### config.mk
export PLATFORM = asap7
export DESIGN_NAME = seg7_scan_driver
export DESIGN_NICKNAME = d
export VERILOG_FILES = /design/src/rtl/seg7_scan_driver.sv
export SDC_FILE = /design/constraint.sdc
export NUM_CORES = 1
export LEC_CHECK = 0
export ABC_CLOCK_PERIOD_IN_PS = 833
export BUFFER_PORTS_ARGS = -buffer_cell BUFx2_ASAP7_75t_R
export CORE_MARGIN = 1
export CORE_UTILIZATION = 60
export CORNER = TC
export DETAILED_ROUTE_END_ITERATION = 10
export PLACE_DENSITY = 0.81
export SLEW_MARGIN = 20
export SYNTH_ARGS = -nofsm -noshare
export SYNTH_HDL_FRONTEND = slang
export SYNTH_SLANG_ARGS = --single-unit
### constraint.sdc
# times in ps, capacitances in fF
create_clock -name clk -period 833 [get_ports clk]
set_input_delay 124.95 -clock clk [delete_from_list [all_inputs] [get_ports clk]]
set_output_delay 124.95 -clock clk [all_outputs]
set_load 0.5 [all_outputs]
### src/rtl/seg7_scan_driver.sv
// Time-multiplexed common-anode 7-segment driver: shadow BCD, glyph decode, leading-zero/blank/blink gating.
// seg/an registered, 1-cycle latency from state and live controls; no backpressure, load is captured unconditionally.
module seg7_scan_driver #(
  parameter int NUM_DIGITS = 4,
  parameter int SCAN_DIV   = 1000,
  parameter int BLINK_DIV  = 25000000
) (
  input  logic                    clk,
  input  logic                    rst,
  input  logic [4*NUM_DIGITS-1:0] digits_in,
  input  logic                    load,
  input  logic [NUM_DIGITS-1:0]   blank_mask,
  input  logic [NUM_DIGITS-1:0]   blink_en,
  input  logic                    lz_suppress,
  output logic [6:0]              seg,
  output logic [NUM_DIGITS-1:0]   an
);

  localparam int SW = (SCAN_DIV > 1) ? $clog2(SCAN_DIV) : 1;
  localparam int BW = (BLINK_DIV > 1) ? $clog2(BLINK_DIV) : 1;
  localparam int IW = (NUM_DIGITS > 1) ? $clog2(NUM_DIGITS) : 1;

  localparam logic [SW-1:0] SCAN_LAST  = SW'(SCAN_DIV - 1);
  localparam logic [BW-1:0] BLINK_LAST = BW'(BLINK_DIV - 1);
  localparam logic [IW-1:0] IDX_LAST   = IW'(NUM_DIGITS - 1);

  logic [4*NUM_DIGITS-1:0] shadow;
  logic [SW-1:0]           scan_cnt;
  logic [IW-1:0]           idx;
  logic [BW-1:0]           blink_cnt;
  logic                    blink_phase;

  logic [NUM_DIGITS-1:0]   lz_mask;
  logic [3:0]              cur_digit;
  logic [6:0]              glyph;
  logic [NUM_DIGITS-1:0]   an_lit;
  logic                    dark;

  // Walk from the most significant digit down; a digit is a leading zero while everything above it is zero too.
  always_comb begin : lz_blk
    logic upper_zero;
    upper_zero = 1'b1;
    lz_mask    = '0;
    for (int i = NUM_DIGITS - 1; i >= 1; i--) begin
      upper_zero = upper_zero & (shadow[4*i +: 4] == 4'd0);
      lz_mask[i] = lz_suppress & upper_zero;
    end
  end

  assign cur_digit = shadow[4*idx +: 4];
  assign an_lit    = ~(NUM_DIGITS'(1) << idx);

  always_comb begin
    glyph = 7'h3F;
    case (cur_digit)
      4'd0:    glyph = 7'h40;
      4'd1:    glyph = 7'h79;
      4'd2:    glyph = 7'h24;
      4'd3:    glyph = 7'h30;
      4'd4:    glyph = 7'h19;
      4'd5:    glyph = 7'h12;
      4'd6:    glyph = 7'h02;
      4'd7:    glyph = 7'h78;
      4'd8:    glyph = 7'h00;
      4'd9:    glyph = 7'h10;
      default: glyph = 7'h3F;
    endcase
  end

  // First cycle of every slot stays dark so the previous digit's segments never ghost onto the next anode.
  assign dark = (scan_cnt == '0) | blank_mask[idx] | (blink_en[idx] & blink_phase) | lz_mask[idx];

  always_ff @(posedge clk) begin
    if (rst) begin
      shadow      <= '0;
      scan_cnt    <= '0;
      idx         <= '0;
      blink_cnt   <= '0;
      blink_phase <= 1'b0;
      seg         <= 7'h7F;
      an          <= '1;
    end else begin
      if (load)
        shadow <= digits_in;

      if (scan_cnt == SCAN_LAST) begin
        scan_cnt <= '0;
        idx      <= (idx == IDX_LAST) ? '0 : idx + 1'b1;
      end else begin
        scan_cnt <= scan_cnt + 1'b1;
      end

      if (blink_cnt == BLINK_LAST) begin
        blink_cnt   <= '0;
        blink_phase <= ~blink_phase;
      end else begin
        blink_cnt <= blink_cnt + 1'b1;
      end

      seg <= dark ? 7'h7F : glyph;
      an  <= dark ? '1 : an_lit;
    end
  end

endmodule
==> results of run 1 <==
[sequential cells by signal (all words and copies together), names as in the netlist]
name and count:
blink_cnt 25, shadow 16, scan_cnt 10, seg 7, an 4, idx 2, blink_phase 1
[Yosys cell counts (all sizes together), types with 3 or more instances]
| cell type | instances | area [um2] |
|---|---|---|
| NAND2 | 46 | 4.02 |
| OAI21 | 7 | 0.816 |
| AND2 | 23 | 2.07 |
| NOR2 | 7 | 0.612 |
| OR5 | 3 | 0.350 |
| DFFHQN | 65 | 19.0 |
| XOR2 | 6 | 0.962 |
| BUF | 15 | 1.24 |
| OR2 | 12 | 1.05 |
| OR3 | 20 | 1.75 |
| OR4 | 14 | 1.43 |
| INV | 19 | 0.846 |
| OA211 | 22 | 2.57 |
| AOI211 | 7 | 1.22 |
| AND3 | 31 | 2.77 |
| AO21 | 11 | 0.962 |
| AND4 | 6 | 0.612 |
| AO211 | 6 | 1.40 |
| AND5 | 3 | 0.350 |
[metrics by stage]
stage | hold WS [ps] | std cells | setup WS, ps | util | power, mW
3_5_place_dp | 65.8 | 417 | 464 | 0.671 | 0.120
2_1_floorplan | 63.5 | 332 | 519 | - | 0.116
3_3_place_gp | 65.5 | 417 | 468 | 0.671 | 0.120
5_1_grt | 66.4 | 434 | 441 | 0.700 | 0.191
4_1_cts | 65.1 | 432 | 456 | 0.696 | 0.186
6_report | 65.0 | 434 | 451 | 0.700 | 0.186
[final cells by class]
type                            instances  share of cell area
Inverter                               19              0.0167
Sequential cell                        65               0.375
Clock inverter                          2             0.00346
Clock buffer                           13              0.0320
Timing Repair Buffer                   40              0.0605
Multi-Input combinational cell        233               0.477
Tap cell                               62              0.0357
[logic make-up after synthesis]
kind of cell,after synthesis,synth area share
buffers and inverters,34,0.0461
and+or+nand+nor,165,0.332
AOI/OAI and AO/OA,60,0.174
DFF,65,0.419
xor gates and xnor gates,8,0.0284
[worst max-delay path, delay by kind of cell, from the launching register on]
kind                   cells  cell delay (ps)
AOI/OAI and AO/OA          1               48
DFF                        1              120
buffers and inverters      1               69
and+or+nand+nor            3              135
[per-layer routing]
layer / GRT usage / wire length, um / vias to the layer above
M1: - / - / 1247
M5: 0.0278 / 21 / 0
M7: 0 / 0 / -
M4: 0.0314 / 65 / 25
M6: 0 / 0 / 0
M2: 0.182 / 293 / 1564
M3: 0.134 / 300 / 128
[layout by cell type (no fill, tap or decap), types with 11 or more instances in the layout]
master    synthesis  final
OR3x1            20     20
OA211x2          22     22
OR4x1            14     14
AO21x1           11     11
DFFHQNx1         65     65
BUFx2            11     47
OR2x2            12     12
NAND2x1          46     46
INVx1            18     18
AND2x2           22     22
AND3x1           27     27
[how the worst min path moves through the flow]
| stage | startpoint | endpoint | slack [ps] | cells past startpoint |
|---|---|---|---|---|
| floorplan | blink_cnt[4] | blink_cnt[4] | 63 | 2 |
| global placement | blink_cnt[4] | blink_cnt[4] | 66 | 2 |
| detailed placement | blink_cnt[4] | blink_cnt[4] | 66 | 2 |
| CTS | blink_cnt[4] | blink_cnt[4] | 65 | 2 |
| global route | blink_cnt[4] | blink_cnt[4] | 66 | 2 |
| finish | blink_cnt[4] | blink_cnt[4] | 65 | 2 |
[where the power goes]
part	internal [mW]	leakage [nW]	switching (mW)	total [mW]
Combinational	0.0104	26.8	0.00771	0.0181
Clock	0.0361	2.29	0.0333	0.0694
Sequential	0.0950	14.4	0.00295	0.0980
Total	0.141	43.5	0.0440	0.186
==> impl_metrics.json, run 1 <==
{
  "status": "finished clean",
  "drt_wl_total_um": 681,
  "drv_cap": 0,
  "syn_nets": 360,
  "crit_start": "idx[0]",
  "power_density_nw_per_um2": 3670,
  "final.fill_count": 391,
  "grt_pass1_wl_mm": 1.15,
  "placed_area_um2": 48.5,
  "r2r_cells": 5,
  "cts_buffers": 9,
  "maxSlewViolCount": 0,
  "crit_chain": "INVx2 > OA211x2 > OR4x1 > OR3x1 > OR4x1",
  "ctsHoldBuffers": 0,
  "vdd_ir_drop_max_uv": 986,
  "io_buffer_count": 38,
  "finalSetupViolations": 0,
  "async_flop_share": 0,
  "drt_iter0_drc": 100,
  "drtAntennaViolNets": 0,
  "relSlewSlack": 0.524,
  "synth_warnings": 1,
  "antennaDiodeCount": 0,
  "post-cts-setup-buffers": 0,
  "r2r_start": "idx[0]",
  "grt_pass1_vias": 2731,
  "vias_per_cell": 6.83,
  "cts_resized": 0,
  "die_x_um": 10.7,
  "cts_tree": "built",
  "gr-usage-all-layers": 0.0762,
  "period_share": 0.458,
  "path_max_fanout": 21,
  "multi_input_area_um2": 24.1,
  "fin_skew_ps": 7.31,
  "synth-seq-cells": 65,
  "end_kind": "flip-flop",
  "fmax_mhz": 2620,
  "clock-root-buffer": "BUFx2",
  "crit_type": "flip-flop to flip-flop",
  "leakage_nw": 43.5,
  "arrival_ps": 438,
  "critPathSlowestCell": "DFFHQNx1",
  "ys_types": 31,
  "drc_errors": 0,
  "start_util": 0.625,
  "start_kind": "flip-flop",
  "yosysSeqAreaShare": 0.419,
  "wl_per_cell_um": 1.57,
  "rsz0062_at_grt": "no",
  "setup_tns_ps": 0,
  "clkTransAtPathRegs_ps": 35,
  "synthCells": 332,
  "crit_top_cell": "OR4x1",
  "hold_viol": 0,
  "worstMarginPinSlew_ps": 152,
  "coreArea_um2": 72.3,
  "cpPeakStageDelay_ps": 120,
  "placementRows": 31,
  "area_growth_pct": 12.0,
  "required_ps": 889,
  "grt_start_max_net_pins": 33,
  "clock_latency_ps": 63,
  "io_pins": 39,
  "synth_area_um2": 45.2,
  "r2r-end": "seg[5]",
  "grt_overflow": 0,
  "cts_max_level": 3,
  "clockBufferDepth": 2,
  "clock-sinks": 65,
  "die_h_um": 10.7,
  "die-area_um2": 114,
  "finish.instance_area_um2": 50.6,
  "place.gp.congestion": 0.577,
  "drive_gt1_frac": 0.360,
  "regArea_um2": 19.0,
  "final.min_clock_period_ps": 382,
  "vias": 2964,
  "worst-r2r-setup-slack_ps": 451,
  "synth_ff_type": "DFFHQNx1",
  "hpwlAfterDp_um": 509,
  "synth_area_per_cell_um2": 0.136,
  "crit_end": "seg[5]",
  "first_pass_iters": 4,
  "nNetsFinal": 396,
  "min_path_type": "flip-flop to flip-flop"
}
(Power assumes the default switching activity.)
==> run 2, diff against run 1 <==
--- a/config.mk
+++ b/config.mk
@@ -5,13 +5,13 @@
 export SDC_FILE = /design/constraint.sdc
 export NUM_CORES = 1
 export LEC_CHECK = 0
-export ABC_CLOCK_PERIOD_IN_PS = 833
+export ABC_CLOCK_PERIOD_IN_PS = 326
 export BUFFER_PORTS_ARGS = -buffer_cell BUFx2_ASAP7_75t_R
 export CORE_MARGIN = 1
-export CORE_UTILIZATION = 60
+export CORE_UTILIZATION = 53
 export CORNER = TC
 export DETAILED_ROUTE_END_ITERATION = 10
-export PLACE_DENSITY = 0.81
+export PLACE_DENSITY = 0.76
 export SLEW_MARGIN = 20
 export SYNTH_ARGS = -nofsm -noshare
 export SYNTH_HDL_FRONTEND = slang
==> constraint.sdc (replaced) <==
# times in ps, capacitances in fF
create_clock -name clk -period 326 [get_ports clk]
set_input_delay 48.9 -clock clk [delete_from_list [all_inputs] [get_ports clk]]
set_output_delay 48.9 -clock clk [all_outputs]
set_load 0.5 [all_outputs]
==> impl_metrics.json, run 2 (synthesis gave the netlist of run 1 again) <==
{
  "status": "finished clean",
  "path_max_fanout": 13,
  "relSlewSlack": 0.663,
  "die-area_um2": 126,
  "cts_max_level": 3,
  "clock-sinks": 65,
  "grt_pass1_vias": 2861,
  "setup_tns_ps": 0,
  "placed_cells": 432,
  "highest_layer": "M5",
  "antennaDiodeCount": 0,
  "drc_errors": 0,
  "first_pass_iters": 3,
  "grt_pass1_wl_mm": 1.22,
  "required_ps": 384,
  "cts_tree": "built",
  "r2r_cells": 5,
  "drive_gt1_frac": 0.377,
  "vdd_ir_drop_max_uv": 3070,
  "largest_reg_flops": 25,
  "rsz0062_at_grt": "no",
  "wl_m4_um": 63,
  "clock-root-buffer": "BUFx2",
  "hp-start": "digits_in[4]",
  "cts_resized": 0,
  "wl_per_cell_um": 1.60,
  "ctsHoldBuffers": 0,
  "fin_skew_ps": 6.19,
  "drt_wl_total_um": 717,
  "placementRows": 33,
  "period_share": 0.946,
  "nNetsFinal": 405,
  "final.min_clock_period_ps": 308,
  "min_path_type": "input pin to flip-flop",
  "fmax_mhz": 3240,
  "place.gp.congestion": 0.564,
  "start_kind": "flip-flop",
  "crit_type": "flip-flop to flip-flop",
  "area_growth_pct": 14.6,
  "final_common_cell": "DFFHQNx1",
  "r2r-end": "seg[3]",
  "min_to": "shadow[4]",
  "layout_common_cells": "DFFHQNx1 (65), BUFx2 (47), NAND2x1 (46)",
  "grt_overflow": 0,
  "power_mw": 0.503,
  "vias_per_cell": 6.65,
  "final_cells": 448,
  "drtAntennaViolNets": 0,
  "gr-usage-all-layers": 0.0734,
  "r2r_start": "idx[1]",
  "end_kind": "flip-flop",
  "io_buffer_count": 38,
  "grt_start_max_net_pins": 33,
  "hold_path_depth": 2,
  "drt_iter0_drc": 72,
  "drv_cap": 0,
  "top_register": "blink_cnt",
  "final.fill_count": 442,
  "fin_util": 0.633,
  "leakage_nw": 45.4,
  "finalSetupViolations": 0,
  "io_pins": 39,
  "coreArea_um2": 81.8,
  "top_regs": "blink_cnt (25), shadow (16), scan_cnt (10)",
  "clockBufferDepth": 2,
  "start_util": 0.552,
  "drt-m2-wl_um": 316,
  "dr_wl_m3_um": 312,
  "die_x_um": 11.2,
  "clock_latency_ps": 63,
  "clkTransAtPathRegs_ps": 35,
  "hold_viol": 0,
  "vias": 2979,
  "power_density_nw_per_um2": 9720,
  "hpwlAfterDp_um": 549,
  "cts_buffers": 9,
  "post-cts-setup-buffers": 0,
  "arrival_ps": 366,
  "worstMarginPinSlew_ps": 108,
  "worst-r2r-setup-slack_ps": 18,
  "maxSlewViolCount": 0,
  "die_h_um": 11.2
}
## run 2: changes by cell type in the layout (fill, tap and decap cells not counted)
cell    before  now
INVx5        1    0
BUFx10       2    1
BUFx4f       1    3
BUFx3        0   11
BUFx6f       2    0
BUFx24       1    2
## run 2: worst max path at each step
stage | start | endpoint | slack (ps) | cells after the start
floorplan | blink_cnt[0] | blink_cnt[19] | 28 | 7
global placement | blink_cnt[1] | blink_cnt[14] | 30 | 6
detailed placement | idx[1] | seg[3] | 26 | 5
CTS | idx[1] | seg[3] | 18 | 5
global route | idx[1] | seg[3] | 11 | 5
finish | idx[1] | seg[3] | 18 | 5
## run 2: per-layer routing
layer  GRT usage  vias up
M2         0.176     1566
M1             -     1266
M3         0.132      125
M7             0        -
M6             0        0
M4        0.0284       22
M5        0.0255        0
## run 2: where the power goes
part	total [mW]	switching, mW	leakage (nW)	internal [mW]
clock network	0.206	0.0869	2.84	0.119
registers	0.250	0.00727	14.4	0.243
logic	0.0475	0.0205	28.2	0.0269
total	0.503	0.115	45.4	0.388
## run 2: final cells by class
| class | instances | area [um2] | area share |
|---|---|---|---|
| clock buffer | 15 | 2.08 | 0.0403 |
| clock inverter | 1 | 0.0729 | 0.00141 |
| inverter | 19 | 0.846 | 0.0163 |
| multi-input combinational | 233 | 24.1 | 0.466 |
| sequential | 65 | 19.0 | 0.366 |
| tap | 66 | 1.92 | 0.0372 |
| timing repair buffer | 49 | 3.73 | 0.0721 |
## run 2: metrics by stage
step | setup slack [ps] | cell area, um2 | hold slack, ps
after floorplan | 28.0 | 45.2 | 63.5
after global placement | 30.5 | 49.6 | 66.0
after detailed placement | 26.0 | 49.6 | 66.0
after CTS | 18.4 | 51.8 | 10.7
after global routing | 10.7 | 51.8 | 7.25
final | 17.7 | 51.8 | 11.7
## run 2: worst max-delay path, cell delays in order (launching register included)
cell      delay, ps
DFFHQNx1         77
INVx1            57
OA211x2          69
OR2x2            35
AO21x1           26
OR4x1            38
